File: src/rtl/comp_pkg.sv
// Shared definitions for the sequential slice-by-slice comparator.
package comp_pkg;

    // Controller states: waiting for a request, or walking the slices.
    typedef enum logic {
        IDLE = 1'b0,
        CMP  = 1'b1
    } cmp_state_t;

    // Default operand width and number of bits examined per clock.
    localparam int DEFAULT_WIDTH = 32;
    localparam int DEFAULT_SLICE = 8;

endpackage

File: src/rtl/slice_cmp.sv
// Combinational unsigned magnitude compare of one SLICE-bit pair.
module slice_cmp #(
    parameter int SLICE = 8
) (
    input  logic [SLICE-1:0] a,
    input  logic [SLICE-1:0] b,
    output logic             lt,
    output logic             eq,
    output logic             gt
);

    // Exactly one of the three outputs is high for any input pair.
    assign lt = (a < b);
    assign eq = (a == b);
    assign gt = (a > b);

endmodule

File: src/rtl/seq_comparator.sv
// Multi-cycle magnitude comparator: examines the captured operands one
// SLICE-bit chunk per clock from the MSB end and stops at the first
// chunk that differs.
module seq_comparator
    import comp_pkg::*;
#(
    parameter int WIDTH = DEFAULT_WIDTH,
    parameter int SLICE = DEFAULT_SLICE
) (
    input  logic             clk,
    input  logic             rst,
    input  logic             start,
    input  logic             is_signed,
    input  logic [WIDTH-1:0] in1,
    input  logic [WIDTH-1:0] in2,
    output logic             busy,
    output logic             done,
    output logic             le,
    output logic             eq,
    output logic             gr
);

    localparam int NSLICE = (SLICE >= 1) ? (WIDTH / SLICE) : 1;
    localparam int KW     = (NSLICE > 1) ? $clog2(NSLICE) : 1;
    localparam logic [KW-1:0]    LAST_IDX = KW'(NSLICE - 1);
    localparam logic [WIDTH-1:0] ONE_W    = WIDTH'(1);
    localparam logic [WIDTH-1:0] MSB_MASK = ONE_W << (WIDTH - 1);

    // Refuse to build with a slice size that does not tile the operand.
    if (SLICE < 1 || (WIDTH % SLICE) != 0) begin : g_bad_params
        $error("seq_comparator: WIDTH must be a positive multiple of SLICE");
    end

    cmp_state_t       state;
    cmp_state_t       nextState;
    logic [KW-1:0]    sliceIdx;
    logic [WIDTH-1:0] opA;
    logic [WIDTH-1:0] opB;
    logic             resolve;
    logic             sliceLt;
    logic             sliceEq;
    logic             sliceGt;

    // Operands are shifted left as slices are consumed, so the slice
    // under examination always sits in the top SLICE bits.
    slice_cmp #(
        .SLICE(SLICE)
    ) u_slice_cmp (
        .a  (opA[WIDTH-1 -: SLICE]),
        .b  (opB[WIDTH-1 -: SLICE]),
        .lt (sliceLt),
        .eq (sliceEq),
        .gt (sliceGt)
    );

    assign busy = (state == CMP);

    // State register.
    always_ff @(posedge clk or posedge rst) begin
        if (rst) begin
            state <= IDLE;
        end else begin
            state <= nextState;
        end
    end

    // Next-state logic: finish on the first differing slice or after the last one.
    always_comb begin
        nextState = state;
        resolve   = 1'b0;
        case (state)
            IDLE: begin
                if (start) begin
                    nextState = CMP;
                end
            end
            CMP: begin
                if (!sliceEq || sliceIdx == LAST_IDX) begin
                    nextState = IDLE;
                    resolve   = 1'b1;
                end
            end
            default: nextState = IDLE;
        endcase
    end

    // Datapath: capture with sign bias, step through slices, latch the verdict.
    // Flipping both MSBs turns a two's-complement compare into an unsigned one.
    always_ff @(posedge clk or posedge rst) begin
        if (rst) begin
            sliceIdx <= '0;
            opA      <= '0;
            opB      <= '0;
            done     <= 1'b0;
            le       <= 1'b0;
            eq       <= 1'b0;
            gr       <= 1'b0;
        end else begin
            done <= resolve;
            if (state == IDLE && start) begin
                opA      <= is_signed ? (in1 ^ MSB_MASK) : in1;
                opB      <= is_signed ? (in2 ^ MSB_MASK) : in2;
                sliceIdx <= '0;
            end else if (state == CMP) begin
                if (resolve) begin
                    le <= sliceLt;
                    eq <= sliceEq;
                    gr <= sliceGt;
                end else begin
                    opA      <= opA << SLICE;
                    opB      <= opB << SLICE;
                    sliceIdx <= sliceIdx + KW'(1);
                end
            end
        end
    end

endmodule

File: config.mk
export PLATFORM = ihp-sg13g2
export DESIGN_NAME = seq_comparator
export DESIGN_NICKNAME = d
export VERILOG_FILES = /design/src/rtl/comp_pkg.sv /design/src/rtl/slice_cmp.sv /design/src/rtl/seq_comparator.sv
export SDC_FILE = /design/constraint.sdc
export NUM_CORES = 1
export LEC_CHECK = 0
export BUFFER_PORTS_ARGS = -buffer_cell sg13g2_buf_4
export CORE_MARGIN = 24
export CORE_UTILIZATION = 25
export DETAILED_ROUTE_END_ITERATION = 10
export GPL_ROUTABILITY_DRIVEN = 0
export PLACE_DENSITY = 0.44
export SETUP_SLACK_MARGIN = 0.1
export SLEW_MARGIN = 0
export SYNTH_ARGS = -nofsm -noshare
export SYNTH_HDL_FRONTEND = slang
export SYNTH_SLANG_ARGS = --single-unit
File: constraint.sdc
create_clock -name clk -period 2.5 [get_ports clk]
set_clock_uncertainty 0.2 [all_clocks]
set_input_delay 0.75 -clock clk [delete_from_list [all_inputs] [get_ports clk]]
set_output_delay 0.75 -clock clk [all_outputs]
set_load 0.05 [all_outputs]
File: ihp-sg13g2_excerpts/config.mk
# Excerpt of ihp-sg13g2/config.mk
# The design's config.mk overrides what is set with ?=.
export DONT_USE_CELLS += \
sg13g2_lgcp_1 \
sg13g2_sighold \
sg13g2_slgcp_1 \
sg13g2_dfrbp_2
export IO_PLACER_V ?= Metal2
export IO_PLACER_H ?= Metal3
export CORE_MARGIN ?= 17.5
export PLACE_DENSITY ?= 0.65
export MIN_ROUTING_LAYER    ?= Metal2
export MAX_ROUTING_LAYER    ?= Metal5
File: ihp-sg13g2_excerpts/tech.lef
# Excerpt of ihp-sg13g2/lef/sg13g2_tech.lef
LAYER Metal1
  TYPE ROUTING ;
  DIRECTION HORIZONTAL ;
  PITCH 0.42 ;
  WIDTH 0.16 ;
END Metal1
LAYER Metal2
  TYPE ROUTING ;
  DIRECTION VERTICAL ;
  PITCH 0.48 ;
  WIDTH 0.20 ;
END Metal2
LAYER Metal3
  TYPE ROUTING ;
  DIRECTION HORIZONTAL ;
  PITCH 0.42 ;
  WIDTH 0.20 ;
END Metal3
LAYER Metal4
  TYPE ROUTING ;
  DIRECTION VERTICAL ;
  PITCH 0.48 ;
  WIDTH 0.20 ;
END Metal4
LAYER Metal5
  TYPE ROUTING ;
  DIRECTION HORIZONTAL ;
  PITCH 0.42 ;
  WIDTH 0.20 ;
END Metal5
# Excerpt of ihp-sg13g2/lef/sg13g2_stdcell.lef
SITE CoreSite
  CLASS CORE ;
  SIZE 0.48 BY 3.78 ;
END CoreSite
File: ihp-sg13g2_excerpts/setRC.tcl
# Excerpt of ihp-sg13g2/setRC.tcl
# kohm/um and pF/um, for estimates until the routed wires are extracted.
set_layer_rc -layer Metal2 -resistance 2.53519E-03 -capacitance 1.69121E-04
set_layer_rc -layer Metal3 -resistance 1.54329E-03 -capacitance 1.82832E-04
set_layer_rc -layer Metal4 -resistance 6.31424E-04 -capacitance 1.66454E-04
set_layer_rc -layer Metal5 -resistance 6.84051E-04 -capacitance 8.57431E-05
set_wire_rc -signal -resistance 2.07259E-03 -capacitance 1.73072E-04
set_wire_rc -clock -resistance 2.48603E-03 -capacitance 1.44812E-04
File: ihp-sg13g2_excerpts/cells.lib
/* Parts of the Liberty data used for synthesis and timing (excerpt, values as in the source). It
   holds, for a selection of cell families, the type with the most instances after synthesis of the
   first run. Some cells of the worst setup path after layout of the first run are included. Some of
   that path's arcs have their delay table, in full. The other tables are samples, cut to their
   first index points. Other cells, attributes and tables are omitted. */
/* ihp-sg13g2/lib/sg13g2_stdcell_typ_1p20V_25C.lib */
library (sg13g2_stdcell_typ_1p20V_25C) {
  delay_model : table_lookup;
  capacitive_load_unit (1,pf);
  leakage_power_unit : "1pW";
  time_unit : "1ns";
  voltage_unit : "1V";
  nom_temperature : 25;
  nom_voltage : 1.2;
  operating_conditions (sg13g2_stdcell_typ_1p20V_25C) {
    process : 1;
    temperature : 25;
    voltage : 1.2;
  }
  power_lut_template (POWER_7x7ds1) {
    variable_1 : input_transition_time;
    variable_2 : total_output_net_capacitance;
  }
  lu_table_template (TIMING_DELAY_7x7ds1) {
    variable_1 : input_net_transition;
    variable_2 : total_output_net_capacitance;
  }
  power_lut_template (passive_POWER_7x1ds1) {
    variable_1 : input_transition_time;
  }
  cell (sg13g2_a221oi_1) {
    area : 14.5152;
    cell_leakage_power : 157.856;
    pin (Y) {
      direction : "output";
      function : "!((A1*A2)+(B1*B2)+C1)";
      internal_power () {
        related_pin : "C1";
        rise_power (POWER_7x7ds1) {
          index_1 ("0.0186, 0.0966, 0.174");
          index_2 ("0.001, 0.0234, 0.039");
          values ( \
            "0.00379407, 0.00411218, 0.00411324", \
            "0.0036482, 0.00386888, 0.00390409", \
            "0.00378523, 0.00387392, 0.00384351" \
          );
        }
      }
    }
    pin (A1) {
      direction : "input";
      capacitance : 0.00296655;
    }
    pin (A2) {
      direction : "input";
      capacitance : 0.00300247;
    }
    pin (B1) {
      direction : "input";
      capacitance : 0.00292453;
    }
    pin (B2) {
      direction : "input";
      capacitance : 0.00302059;
    }
    pin (C1) {
      direction : "input";
      capacitance : 0.0028559;
    }
  }
  cell (sg13g2_buf_1) {
    area : 7.2576;
    pin (X) {
      direction : "output";
      function : "A";
      timing () {
        related_pin : "A";
        timing_sense : positive_unate;
        timing_type : combinational;
        cell_rise (TIMING_DELAY_7x7ds1) {
          index_1 ("0.0186, 0.0966, 0.174, 0.3294, 0.6408, 1.263, 2.5074");
          index_2 ("0.001, 0.0234, 0.039, 0.0648, 0.108, 0.18, 0.3");
          values ( \
            "0.0497009, 0.115315, 0.158891, 0.230819, 0.350969, 0.551218, 0.884669", \
            "0.0829743, 0.149228, 0.192875, 0.26469, 0.385024, 0.585176, 0.91895", \
            "0.103788, 0.170779, 0.214343, 0.286279, 0.406452, 0.606907, 0.940268", \
            "0.132908, 0.202704, 0.246186, 0.317797, 0.437829, 0.63809, 0.971759", \
            "0.172056, 0.249008, 0.292117, 0.363637, 0.483223, 0.683356, 1.01661", \
            "0.224761, 0.315172, 0.358203, 0.429152, 0.5489, 0.747993, 1.08054", \
            "0.295565, 0.406667, 0.45348, 0.525325, 0.64542, 0.845755, 1.1786" \
          );
        }
      }
    }
    pin (A) {
      direction : "input";
      capacitance : 0.00226339;
    }
  }
  cell (sg13g2_dfrbpq_1) {
    area : 48.9888;
    cell_leakage_power : 510.516;
    pin (Q) {
      direction : "output";
      function : "IQ";
    }
    pin (CLK) {
      direction : "input";
      capacitance : 0.00276968;
      internal_power () {
        rise_power (passive_POWER_7x1ds1) {
          index_1 ("0.0186, 0.0966");
          values ( \
            "0.0110468, 0.0106605" \
          );
        }
      }
    }
    pin (D) {
      direction : "input";
      capacitance : 0.00141962;
    }
    pin (RESET_B) {
      direction : "input";
      capacitance : 0.00508666;
    }
    ff (IQ,IQN) {
      clear : "RESET_B'";
      clocked_on : "CLK";
      next_state : "D";
    }
  }
  cell (sg13g2_inv_1) {
    area : 5.4432;
    cell_leakage_power : 63.0032;
    pin (Y) {
      direction : "output";
      function : "!(A)";
    }
    pin (A) {
      direction : "input";
      capacitance : 0.00286745;
    }
  }
  cell (sg13g2_nand4_1) {
    area : 10.8864;
    pin (Y) {
      direction : "output";
      function : "!(A*B*C*D)";
      timing () {
        related_pin : "B";
        timing_sense : negative_unate;
        timing_type : combinational;
        cell_fall (TIMING_DELAY_7x7ds1) {
          index_1 ("0.0186, 0.0966, 0.174, 0.3294, 0.6408, 1.263, 2.5074");
          index_2 ("0.001, 0.0234, 0.039, 0.0648, 0.108, 0.18, 0.3");
          values ( \
            "0.0712232, 0.249198, 0.371532, 0.573904, 0.912287, 1.4768, 2.41725", \
            "0.0971045, 0.281225, 0.404159, 0.607289, 0.945852, 1.51009, 2.45048", \
            "0.115536, 0.311595, 0.435433, 0.638403, 0.97753, 1.54208, 2.48256", \
            "0.142168, 0.366828, 0.495835, 0.701153, 1.0408, 1.60588, 2.54714", \
            "0.179651, 0.458491, 0.602686, 0.821321, 1.16821, 1.73442, 2.67545", \
            "0.235331, 0.597597, 0.774187, 1.02576, 1.4034, 1.98936, 2.93715", \
            "0.322433, 0.80121, 1.02814, 1.34115, 1.78887, 2.44142, 3.4374" \
          );
        }
      }
    }
    pin (A) {
      direction : "input";
      capacitance : 0.00287103;
    }
    pin (B) {
      direction : "input";
      capacitance : 0.00301034;
    }
    pin (C) {
      direction : "input";
      capacitance : 0.00302907;
    }
    pin (D) {
      direction : "input";
      capacitance : 0.00299934;
    }
  }
  cell (sg13g2_nor2_1) {
    area : 7.2576;
    cell_leakage_power : 82.9235;
    pin (Y) {
      direction : "output";
      function : "!(A+B)";
    }
    pin (A) {
      direction : "input";
      capacitance : 0.00304068;
    }
    pin (B) {
      direction : "input";
      capacitance : 0.00291906;
    }
  }
  cell (sg13g2_nor3_1) {
    area : 9.072;
    pin (Y) {
      direction : "output";
      function : "!(A+B+C)";
      timing () {
        related_pin : "A";
        timing_sense : negative_unate;
        timing_type : combinational;
        cell_rise (TIMING_DELAY_7x7ds1) {
          index_1 ("0.0186, 0.0966, 0.174, 0.3294, 0.6408, 1.263, 2.5074");
          index_2 ("0.001, 0.0234, 0.039, 0.0648, 0.108, 0.18, 0.3");
          values ( \
            "0.0767666, 0.275602, 0.412142, 0.637529, 1.01487, 1.64369, 2.69153", \
            "0.10234, 0.302984, 0.439952, 0.666129, 1.04405, 1.67329, 2.72087", \
            "0.117871, 0.324683, 0.461865, 0.68812, 1.06613, 1.6956, 2.74491", \
            "0.138629, 0.36402, 0.503558, 0.730314, 1.10864, 1.73853, 2.78774", \
            "0.162883, 0.429912, 0.579687, 0.813857, 1.19485, 1.82446, 2.87327", \
            "0.189889, 0.530382, 0.701577, 0.958264, 1.3575, 1.99605, 3.04455", \
            "0.23146, 0.67351, 0.885641, 1.18532, 1.63072, 2.31122, 3.38852" \
          );
        }
      }
    }
    pin (A) {
      direction : "input";
      capacitance : 0.00301098;
    }
    pin (B) {
      direction : "input";
      capacitance : 0.00302226;
    }
    pin (C) {
      direction : "input";
      capacitance : 0.00289876;
    }
  }
  cell (sg13g2_o21ai_1) {
    area : 9.072;
    cell_leakage_power : 126.64;
    pin (Y) {
      direction : "output";
      function : "!((A1+A2)*B1)";
    }
    pin (A1) {
      direction : "input";
      capacitance : 0.00337155;
    }
    pin (A2) {
      direction : "input";
      capacitance : 0.0033406;
    }
    pin (B1) {
      direction : "input";
      capacitance : 0.00320963;
    }
  }
}
* Word level (Yosys, flattened, before mapping)
Cells that the tools add are included.
** Cells by class
- Add/sub/neg operators :: 1
- $lt $le $gt $ge :: 2
- Equal/unequal tests :: 3
- Multiplexer cells :: 16
- Bitwise logic cells :: 4
- Reduce and logical (&&, ||, !) cells :: 6
** Operators with widths (count)
- $mux W32 :: 8
- $eq A8 B8 Y1 :: 1
- $gt A8 B8 Y1 :: 1
- $lt A8 B8 Y1 :: 1
- $mux W2 :: 3
- $mux W1 :: 4
- $not A1 Y1 :: 4
- $reduce_and A3 Y1 :: 1
- $add A2 B1 Y2 const B :: 1
- $eq A2 B2 Y1 const B :: 1
- $ne A2 B1 Y1 const B :: 1
- $pmux W1 S2 :: 1
- $reduce_and A2 Y1 :: 1
- $reduce_bool A2 Y1 :: 1
- $logic_and A1 B1 Y1 :: 1
- $logic_not A1 Y1 :: 1
- $logic_or A1 B1 Y1 :: 1
** Word-level totals
- Flip-flop bits (word level) :: 71
- Output and inout bits :: 5
- Word-level logic and storage cells :: 40

* Logic depth before layout (Yosys ltp)
Gate-level depths: netlist of the first run.
- Depth in word-level cells :: 8
- Depth in mapped cells :: 7
- Depth with buffers taken out :: 6

* By module
A second synthesis of the first run with hierarchy kept.
** Second synthesis, totals
- Cells, all modules :: 461
- Area, all modules :: 7595.0 um^2
** Modules (own cells, without submodules)
- seq_comparator :: instances 1, cells an instance 429, area an instance 7264.8 um^2
- slice_cmp :: instances 1, cells an instance 32, area an instance 330.2 um^2

* Worst setup path after synthesis of the first run
OpenSTA, ideal clock, no wires.
- Path kind :: input to register
- From :: in start
- To :: reg opA[14]
- Library setup time :: 138 ps
- Arrival time :: 1340 ps
- Setup slack :: 822 ps
- Stages on the path :: 6
- Cells stage by stage :: nor2b_1 > buf_1 > a21oi_2 > buf_4 > buf_8 > a221oi_1
** Between the ends
- Cells in the longest elaborated chain, start to end :: 3
- Elaborated cells between the ends (all ways) :: 5
- Those cells by class :: eq/ne: 1; mux: 1; reduce/logical: 3
** RTL lines
- from (decl) :: RTL line seq_comparator.sv:12 : input logic start,
- $logic_and A1 B1 Y1 (*) :: RTL line seq_comparator.sv:100 : if (state == IDLE && start) begin
- $ne A2 B1 Y1 (no source line) / $reduce_bool A2 Y1 (equally long branches)
- $reduce_and A2 Y1 (no source line)
- to (signal assigned) :: RTL line seq_comparator.sv:101 : opA <= is_signed ? (in1 ^ MSB_MASK) : in1;
- to (signal assigned) :: RTL line seq_comparator.sv:110 : opA <= opA << SLICE;
- to (decl) :: RTL line seq_comparator.sv:37 : logic [WIDTH-1:0] opA;
Every way passes the cells marked *; elsewhere a longest branch is shown, timed or not.
A chain may end at the register's enable or synchronous reset.

* Final worst setup path of the first run
- From :: reg opA[24]
- To :: reg opA[17]
** Between the ends
- Cells in the longest elaborated chain, start to end :: 7
** RTL lines
- $eq A8 B8 Y1 :: RTL line slice_cmp.sv:14 : assign eq = (a == b);
- $logic_not A1 Y1 :: RTL line seq_comparator.sv:78 : if (!sliceEq || sliceIdx == LAST_IDX) begin
- $logic_or A1 B1 Y1 :: RTL line seq_comparator.sv:78
- $mux W1 :: RTL line seq_comparator.sv:78
- $mux W1 :: RTL line seq_comparator.sv:71 : case (state)
- $ne A2 B1 Y1 (no source line)
- $reduce_and A2 Y1 (no source line)
No other way between the ends.

* Use of the excerpt's cells after synthesis of the first run
** Cells by type
- dfrbpq_1 :: count 71, total area 3478.2 um^2
- inv_1 :: count 65, total area 353.8 um^2
- a221oi_1 :: count 49, total area 711.2 um^2
- nor2_1 :: count 49, total area 355.6 um^2
- o21ai_1 :: count 21, total area 190.5 um^2
- buf_1 :: count 7, total area 50.8 um^2
- nor3_1 :: count 3, total area 27.2 um^2
- nand4_1 :: count 2, total area 21.8 um^2
- types not in the excerpt (21) :: count 67, total area 749.3 um^2
- total :: count 334, total area 5938.5 um^2

* Worst setup path after layout of the first run, arc by arc
Loads are pin plus wire capacitance. Wire resistance can move a delay away from a plain table lookup.
** Start of the path
- Path kind :: register to register
- Clock arrival at the launching flip-flop :: 0.2875 ns
** Arcs
- dfrbpq_1 :: arc CLK -> Q, transitions rise -> fall, wire delay to the input 0.0000 ns, input slew 0.0267 ns, load 0.0178 pF, arc delay 0.1990 ns
- xor2_1 :: arc A -> X, transitions fall -> fall, wire delay to the input 0.0003 ns, input slew 0.0624 ns, load 0.0050 pF, arc delay 0.1150 ns
- nor3_1 :: arc A -> Y, transitions fall -> rise, wire delay to the input 0.0000 ns, input slew 0.0542 ns, load 0.0137 pF, arc delay 0.2016 ns
- nand4_1 :: arc B -> Y, transitions rise -> fall, wire delay to the input 0.0002 ns, input slew 0.2021 ns, load 0.0218 pF, arc delay 0.3070 ns
- nor2_2 :: arc B -> Y, transitions fall -> rise, wire delay to the input 0.0004 ns, input slew 0.2776 ns, load 0.0240 pF, arc delay 0.1925 ns
- buf_1 :: arc A -> X, transitions rise -> rise, wire delay to the input 0.0002 ns, input slew 0.1567 ns, load 0.0426 pF, arc delay 0.2192 ns
- buf_1 :: arc A -> X, transitions rise -> rise, wire delay to the input 0.0006 ns, input slew 0.1787 ns, load 0.0396 pF, arc delay 0.2167 ns
- a221oi_1 :: arc A2 -> Y, transitions rise -> fall, wire delay to the input 0.0004 ns, input slew 0.1669 ns, load 0.0051 pF, arc delay 0.1308 ns
** End of the path
- Arrival time :: 1.8714 ns
- Data required time :: 2.4520 ns
- Setup slack :: 0.5806 ns

==> results.md, run 1 <==
- Status: complete, but fails checks
- Failing checks: fanout limit
- Die area: 40,900 sq um
- Clock Latency Late Sink: 290 ps
- Vias: approximately 2,600
- Count of input and output buffers: 72
- Syn Nets: about 400
- DP Worst Slack: roughly 530 ps
- H-tree depth: 4
- Commonest non-fill, non-tap cells in the layout: inv_1 (74), buf_4 (73), dfrbpq_1 (71), a221oi_1 (49), nor2_1 (49)
- HP Class: reg -> reg
- Slew Limit Fails: 0
- PostCTS Resize Cnt: 0
- Yosys warns: 1
- Simple-gate area share of the yosys netlist: between 10% and 20%
- Min cycle time layout: between 1500 and 2000 ps
- Crit. End Element: flop
- Max Fclk: around 520 MHz
- Post-synth cell types: 29
- TritonCTS clock tree: built
- Initial DRC Count: between 100 and 150
- Placed cells: roughly 430
- Die Y: slightly above 200 um
- Largest family of logic cells by synthesized area: compound AO/OA/AOI/OAI gates
- Drt drc: 0
- Vias in the first global route: 3,067
- Relative slew slack: 88.9%
- Final Hold Viols: 0
- Most used DFF post-synth: dfrbpq_1
- Most common cell after layout, fill and taps aside: inv_1
- Via/cell ratio: 5.81
- Io pins: between 70 and 80
- Post-cts hold buffer count: 0
- Final non-filler cell total: between 400 and 500
- Post-synthesis sequential area ratio: between 50% and 60%
- DR pass1 iterations: 4
- RSZ-0062 raised after global routing: no
- Initial core utilization: approximately 25%
- XOR/XNOR Fraction of Synth Area: roughly 1.2%
- Setup TNS Final: 0 ps
- Type of origin of the critical path: flop
- Initial antenna violation count: 0
- Total global routing overflow: 0
- Synthesized area per cell: 17.8 sq um
- Worst slew pin tran: ~280 ps
- Clk sinks: 71
- Tot GR Track Use: about 4.7%
- Mux cell area share after synthesis: 0.611%
- Worst path required time: ~2500 ps
- Clk slew on worst S/H paths: about 30 ps
- Max-fanout violation count: 1
- Lkg Pwr: between 1000 and 1500 nW
- Register bit count reported by yosys: roughly 70
- Critical Path AT: around 1900 ps
- # rows: 40
- Root Buffer: buf_8
- Clock Tree Buf Depth: 2
- Post-synthesis instance area: 5940 sq um
- PwrDens: 453 nW/um^2
- Final WL: approximately 14,000 um
- Max rail drop VDD: roughly 0.0034 V
- Inserted Clock Buffers: 17
- Core Region: around 23,000 sq um
- Worst setup margin: 581 ps
- Wire per inst: about 30 um
- Synthesized netlist cell count: ~330
- Tapcell count: 0
- Count of final setup violators: 0
- Compound-Gate Fraction of Synth Area: between 10% and 20%
- Largest net degree at the start of global routing: 17
- Crit Path Class: reg -> reg
- Layout net count: about 500
- Area Overhead vs Synth: 31.8%
- Die width: 202 um
- Post-route ant nets: 0
- Max FO, Critical Path: 8
- Max-cap violations: 0
- Hpwl dp: 11,000 um
- Crit share post-route: 76.8%
- Ant diodes: 0
- Ratio of cells with drive above 1 in the final layout: 21.2%
- Wire length of the first global-routing pass: 21,200 um
- Post-CTS setup buffer count: 0
-- state kept, by name, indices dropped and copies added, names as in the netlist --
signal    count
sliceIdx      2
gr            1
done          1
le            1
opB          32
opA          32
busy          1
eq            1
-- layout make-up --
class	count	area [sq um]
Fill cell	1536	15500
Sequential cell	71	3480
Multi-Input combinational cell	178	1850
Timing Repair Buffer	112	1340
Clock buffer	17	749
Inverter	66	361
Clock inverter	9	49.0
-- cell families after synthesis --
group,count (synthesis)
AND/OR/NAND/NOR,95
buffers and inverters,85
AO/OA/AOI/OAI,76
flip-flops,71
XOR/XNOR,5
multiplexers,2
-- routing by layer --
| layer | wire [um] | part of all wire (%) | track usage, % | up-vias |
|---|---|---|---|---|
| Metal4 | 120 | 0.88 | 0 | 0 |
| Metal2 | 7080 | 52 | 11.1 | 1176 |
| Metal5 | 0 | 0 | 0 | - |
| Metal1 | - | - | - | 1437 |
| Metal3 | 6440 | 47 | 7.88 | 20 |
-- critical path, cell delays in order, from the launching register on --
cell and delay, ps:
dfrbpq_1 200, xor2_1 110, nor3_1 200, nand4_1 310
nor2_2 190, buf_1 220, buf_1 220, a221oi_1 130
-- cells in the mapped netlist, drive strengths merged, types with 3 or more instances --
cell	instances	share of area, %
nand2	21	2.6
a221oi	49	12
xor2	4	0.98
inv	66	6.1
buf	19	4.2
nand3	3	0.46
nor2b	5	0.76
nor2	50	6.2
a21oi	4	0.70
dfrbpq	71	59
nor3	3	0.46
o21ai	21	3.2
nand2b	4	0.61
-- path summary, 6_finish.rpt --
path	startpoint	end	slack, ps	cells past startpoint
worst max-delay path	opA[24]	opA[17]	580	7
worst min-delay path	sliceIdx[1]	sliceIdx[1]	80	2
worst max register to register	opA[24]	opA[17]	580	7
worst min register to register	sliceIdx[1]	sliceIdx[1]	80	2
max in group asynchronous	rst	opA[27]	980	4
min in group asynchronous	rst	busy	660	2
-- power by group --
part           internal [mW]  switching (mW)
Sequential              1.74          0.0490
Combinational          0.177           0.227
Clock                  0.966           0.391
-- through the flow --
stage               hold slack (ps)  utilization, %  area, sq um  total power [mW]
finish                         84.2            33.6         7830              3.55
CTS                            85.6            33.6         7830              3.58
detailed placement             77.2            30.2         7030              2.21
floorplan                      61.1               -         5940              2.04
global route                    103            33.6         7830              3.69
global placement               80.0            30.2         7030              2.21
(Power assumes the default switching activity.)
==> run 2: changes to the inputs <==
==> constraint.sdc (replaced) <==
create_clock -name clk -period 1.9 [get_ports clk]
set_clock_uncertainty 0.2 [all_clocks]
set_input_delay 0.57 -clock clk [delete_from_list [all_inputs] [get_ports clk]]
set_output_delay 0.57 -clock clk [all_outputs]
set_load 0.05 [all_outputs]
==> run 2 against run 1 <==
The run still ends with fanout limit unresolved. First-iteration DRC count down 39%. Flip-flop and latch count unchanged. Combinational power up 33%. Via count down 0.34%. Critical path type unchanged. Clock-buffer cell count unchanged. Worst setup slack worse by 330 ps.
==> results.md, run 2 (synthesized netlist as in run 1, its figures left out) <==
- Wire per inst: 30.1 um (-0.14%)
- GRT busiest layer: Metal2
- # rows: 40 (unchanged)
- Min cycle time layout: 1650 ps (-270 ps)
- Max FO, Critical Path: 8 (unchanged)
- Vias in the first global route: 3,104 (+1.2%)
- Io pins: 73 (unchanged)
- Clk slew on worst S/H paths: 30 ps (about the same)
- Reg-to-Reg Start: opA[24]
- Most common cell after layout, fill and taps aside: buf_4
- DR pass1 iterations: 4 (unchanged)
- Most frequent CP cell: buf_2
- Status: complete, but fails checks
- Post-route ant nets: 0 (unchanged)
- Tapcell count: 0 (unchanged)
- Clk sinks: 71 (unchanged)
- Filler cells: 1,542 (+0.39%)
- Ant diodes: 0 (unchanged)
- Commonest non-fill, non-tap cells in the layout: buf_4 (75), inv_1 (73), dfrbpq_1 (71), a221oi_1 (49), nor2_1 (49)
- Slew Limit Fails: 0 (unchanged)
- Die Y: 202 um (unchanged)
- Via/cell ratio: 5.77 (-0.78%)
- Relative slew slack: 90.8% (+1.9 points)
- Crit. End Element: flop
- Inserted Clock Buffers: 17 (unchanged)
- CP max stage delay: 260 ps (-50 ps)
- Critical Path AT: 1600 ps (-270 ps)
- Die width: 202 um (unchanged)
- Crit Path Class: reg -> reg
- Lkg Pwr: 1010 nW (-0.36%)
- CP cell instances: xor2_1, nor3_1, and4_2, a21oi_2, buf_2, buf_2, a221oi_1
- Initial antenna violation count: 0 (unchanged)
- Min-delay src: eq
- Worst Hold Slack: 85.5 ps (+1.31 ps)
- Post-route cell area: 7880 sq um (+0.65%)
- Core Region: 23,300 sq um (unchanged)
- Count of input and output buffers: 72 (unchanged)
- R2R Setup Slk: 250 ps (-330 ps)
- Worst slew pin tran: 231 ps (-46.5 ps)
- Count of final setup violators: 0 (unchanged)
- Hpwl dp: 11,000 um (+0.27%)
- Slowest-stage cell, CP: and4_2
- Layout net count: 516 (+0.39%)
- RSZ-0062 raised after global routing: no
- PwrDens: 594 nW/um^2 (+31%)
- Ratio of cells with drive above 1 in the final layout: 24.2% (+3.0 points)
- Crit-path leading delay family: simple AND/OR/NAND/NOR gates
- Worst path required time: 1850 ps (-600 ps)
- Buffer and inverter count on the worst path: 2 (unchanged)
- Final WL: 13,700 um (+0.30%)
- Failing checks: fanout limit
- Die area: 40,900 sq um (unchanged)
- Initial core utilization: 25.5% (unchanged)
- Worst r2r path cells: 7 (unchanged)
- Setup TNS Final: 0 ps (unchanged)
- Max Fclk: 606 MHz (+16%)
- Crit share post-route: 86.8% (+10 points)
- Hold path cells: 2 (unchanged)
- Final Hold Viols: 0 (unchanged)
- Post-route core utilization: 33.8% (+0.22 points)
- Wire length of the first global-routing pass: 21,800 um (+2.9%)
- Clock Latency Late Sink: 300 ps (about the same)
- Worst r2r dst: opB[14]
- Clock Tree Buf Depth: 2 (unchanged)
- Vias: 2,624 (-0.34%)
- Post-CTS setup buffer count: 0 (unchanged)
- Max-fanout violation count: 1 (unchanged)
- Area Overhead vs Synth: 32.7%
- Biggest regs: opA x32, opB x32, sliceIdx x2
- Drt drc: 0 (unchanged)
- Total global routing overflow: 0 (unchanged)
- GR Util Metal3: 7.92% (+0.041 points)
- Type of origin of the critical path: flop
- Largest net degree at the start of global routing: 17 (unchanged)
- Initial DRC Count: 76 (-39%)
- Max-cap violations: 0 (unchanged)
- HP Class: reg -> reg
- TritonCTS clock tree: built
- Max rail drop VDD: 0.00701 V (+100%)
- Metal4 usage: 0% (unchanged)
- Root Buffer: buf_8
- GR Layer Usage Metal2: 11.6% (+0.48 points)
- Hold Path Sink: eq
- H-tree depth: 4 (unchanged)
- Tot GR Track Use: 4.78% (+0.12 points)
- DP Area: 7080 sq um (+0.70%)
==> run 2: changes by cell type in the layout (fill, tap and decap cells not counted), sizes merged <==
cell,previous run,this run
buf,129,131
==> run 2: cell type report <==
cell class                 count  area, sq um  area share [%]
timing repair buffer         114         1390            17.7
multi-input combinational    178         1850            23.4
clock inverter                 9         49.0           0.622
sequential                    71         3480            44.1
inverter                      66          363            4.61
clock buffer                  17          749            9.51
==> run 2: worst max-delay path by stage <==
stage                     startpoint       to  cells past startpoint
after global routing         opA[24]  opB[22]                      7
after global placement         start  opB[30]                      6
after floorplan                  rst     busy                      1
final                        opA[24]  opB[14]                      7
after CTS                    opA[24]  opB[14]                      7
after detailed placement       start  opB[14]                      6
==> run 2: per-layer routing <==
layer / share of wire, % / vias up / wire, um
Metal1: - / 1432 / -
Metal2: 53 / 1175 / 7190
Metal3: 47 / 17 / 6390
Metal4: 0.75 / 0 / 102
Metal5: 0 / - / 0
==> run 2: worst register-to-register path, delay by kind of cell (launching register included) <==
kind	cells	stage delay, ps
xor+xnor	1	110
simple gates	2	450
compound gates	2	260
buf+inv	2	280
flops	1	200
==> run 2: what timing repair did <==
action	4_1_cts	5_1_grt
gates resized for setup	0	1
hold buffers	0	0
setup endpoints to repair	0	2
==> run 2: power by group <==
group | internal (mW) | switching [mW]
registers | 2.29 | 0.0646
clock network | 1.27 | 0.521
logic | 0.240 | 0.296
==> run 2: metrics by stage <==
step | std cells | power, mW | worst slack (ps)
4_1_cts | 455 | 4.73 | 227
6_report | 455 | 4.68 | 251
3_3_place_gp | 429 | 2.91 | 238
3_5_place_dp | 429 | 2.91 | 171
2_1_floorplan | 334 | 2.68 | 306
5_1_grt | 455 | 4.87 | 114
==> run 3: changes to the inputs <==
--- a/config.mk
+++ b/config.mk
@@ -8,6 +8,8 @@
 export BUFFER_PORTS_ARGS = -buffer_cell sg13g2_buf_4
 export CORE_MARGIN = 24
 export CORE_UTILIZATION = 25
+export CTS_BUF_LIST = sg13g2_buf_16
+export CTS_CLUSTER_DIAMETER = 80
 export DETAILED_ROUTE_END_ITERATION = 10
 export GPL_ROUTABILITY_DRIVEN = 0
 export PLACE_DENSITY = 0.44
==> run 3 against run 2 <==
The flow still finishes with violations (fanout limit). Critical endpoint unchanged. Combinational power about the same. First-iteration DRC count up 3.9%. Via count down 0.11%. Register-to-register slack about the same. Sequential power about the same. Critical path depth unchanged.
==> results.md, run 3 (synthesized netlist as in run 1, its figures left out) <==
- Status: complete, but fails checks
- Failing checks: fanout limit
- HP Class: reg -> reg
- Tot GR Track Use: 4.79% (+0.014 points)
- Max rail drop VDD: 0.00696 V (-0.59%)
- Relative slew slack: 90.8% (about the same)
- Tapcell count: 0 (unchanged)
- Count of final setup violators: 0 (unchanged)
- Setup TNS Final: 0 ps (unchanged)
- Clock share of power: 38.7% (+0.4 points)
- Most common cell after layout, fill and taps aside: buf_4
- Total global routing overflow: 0 (unchanged)
- Type of origin of the critical path: flop
- Commonest non-fill, non-tap cells in the layout: buf_4 (75), inv_1 (73), dfrbpq_1 (71), a221oi_1 (49), nor2_1 (49)
- Io pins: 73 (unchanged)
- Buffer and inverter count on the worst path: 2 (unchanged)
- Pint: 3.83 mW (+0.83%)
- Post-CTS setup buffer count: 0 (unchanged)
- Share of total power in combinational logic: 11.4% (about the same)
- Critical Path Start: opA[24]
- RSZ-0062 raised after global routing: no
- Most frequent CP cell: buf_2
- Core Region: 23,300 sq um (unchanged)
- Wire length of the first global-routing pass: 21,800 um (about the same)
- Reg-to-Reg Start: opA[24]
- Min cycle time layout: 1650 ps (-1.44 ps)
- Slowest-stage cell, CP: and4_2
- Clk sinks: 71 (unchanged)
- CP max stage delay: 260 ps (about the same)
- Final Hold Viols: 0 (unchanged)
- Initial core utilization: 25.5% (unchanged)
- Crit share post-route: 86.7% (about the same)
- Clock Latency Late Sink: 220 ps (-80 ps)
- Ratio of cells with drive above 1 in the final layout: 24.2% (unchanged)
- Vias: 2,621 (-0.11%)
- Slew Limit Fails: 0 (unchanged)
- Crit. End Element: flop
- Max-cap violations: 0 (unchanged)
- Lkg Pwr: 1010 nW (about the same)
- Drt drc: 0 (unchanged)
- Final non-filler cell total: 455 (unchanged)
- Inserted Clock Buffers: 17 (unchanged)
- Worst slew pin tran: 231 ps (+0.0546 ps)
- Via/cell ratio: 5.76 (-0.11%)
- Count of input and output buffers: 72 (unchanged)
- Max-fanout violation count: 1 (unchanged)
- TritonCTS clock tree: built
- Die Y: 202 um (unchanged)
- Crit Path Class: reg -> reg
- Reg power frac: 49.9% (-0.3 points)
- Max FO, Critical Path: 8 (unchanged)
- Post-route ant nets: 0 (unchanged)
- Biggest regs: opA x32, opB x32, sliceIdx x2
- Worst path required time: 1770 ps (-80 ps)
- Max Fclk: 607 MHz (about the same)
- PwrDens: 596 nW/um^2 (+0.39%)
- Ant diodes: 0 (unchanged)
- Vias in the first global route: 3,104 (unchanged)
- Wire per inst: 30.1 um (+0.14%)
- H-tree depth: 4 (unchanged)
- Sw power: 0.882 mW (about the same)
- DR pass1 iterations: 4 (unchanged)
- Initial antenna violation count: 0 (unchanged)
- Die area: 40,900 sq um (unchanged)
- Min-delay src: eq
- CP cell instances: xor2_1, nor3_1, and4_2, a21oi_2, buf_2, buf_2, a221oi_1
- Placed cells: 429 (unchanged)
- Sw Share: 18.7% (-0.13 points)
- Final WL: 13,700 um (+0.14%)
- Critical Path AT: 1520 ps (-80 ps)
- Hpwl dp: 11,000 um (unchanged)
- Initial DRC Count: 79 (+3.9%)
- Root Buffer: buf_16
- Clk slew on worst S/H paths: 20 ps (about the same)
- Clock Tree Buf Depth: 2 (unchanged)
- Area Overhead vs Synth: 33.1%
- Crit-path leading delay family: simple AND/OR/NAND/NOR gates
- Largest net degree at the start of global routing: 17 (unchanged)
- # rows: 40 (unchanged)
- Layout net count: 516 (unchanged)
- Die width: 202 um (unchanged)
run 3: worst paths after layout:
path,endpoint,slack [ps],depth (start not counted)
worst max-delay path,opB[14],250,7
worst min-delay path,eq,80,2
worst max register to register,opB[14],250,7
worst min register to register,eq,80,2
max in group asynchronous,opA[4],670,4
min in group asynchronous,opA[17],410,2
run 3: layout make-up:
cell class	instances	area, sq um
clock buffers	17	771
flip-flops and latches	71	3480
fillers	1539	15400
clock inverters	9	49.0
repair buffers	114	1390
inverters	66	363
multi-input cells	178	1850
run 3: worst register-to-register path, stage delays in order (launching register included):
cell and delay (ps):
dfrbpq_1 200, xor2_1 110, nor3_1 190, and4_2 260, a21oi_2 110, buf_2 140, buf_2 140, a221oi_1 150
run 3: what timing repair did:
item | CTS | global route
gates resized for setup | 0 | 1
endpoints found under the setup margin | 0 | 4
hold buffers | 0 | 0
run 3: through the flow:
step / area (sq um) / power, mW / util [%] / setup slack [ps] / hold WS (ps)
detailed placement: 7080 / 2.91 / 30.4 / 171 / 84.7
global route: 7900 / 4.90 / 33.9 / 118 / 102
finish: 7900 / 4.71 / 33.9 / 252 / 84.5
floorplan: 5940 / 2.68 / - / 306 / 61.1
CTS: 7900 / 4.76 / 33.9 / 228 / 93.4
global placement: 7080 / 2.91 / 30.4 / 238 / 76.9
run 3: power by group through the flow:
stage | Combinational (mW) | Sequential [mW] | Clock, mW
2_1_floorplan | 0.289 | 2.39 | 0
3_3_place_gp | 0.538 | 2.37 | 0
6_report | 0.535 | 2.35 | 1.82
5_1_grt | 0.612 | 2.37 | 1.91
3_5_place_dp | 0.543 | 2.37 | 0
4_1_cts | 0.546 | 2.36 | 1.85
run 3: per-layer routing:
layer   share of wire (%)  global-route usage (%)  vias up  wire length, um
Metal5                  0                       0        -                0
Metal3                 47                    7.97       17             6410
Metal2                 52                    11.6     1173             7190
Metal4               0.74                       0        0              102
Metal1                  -                       -     1431                -
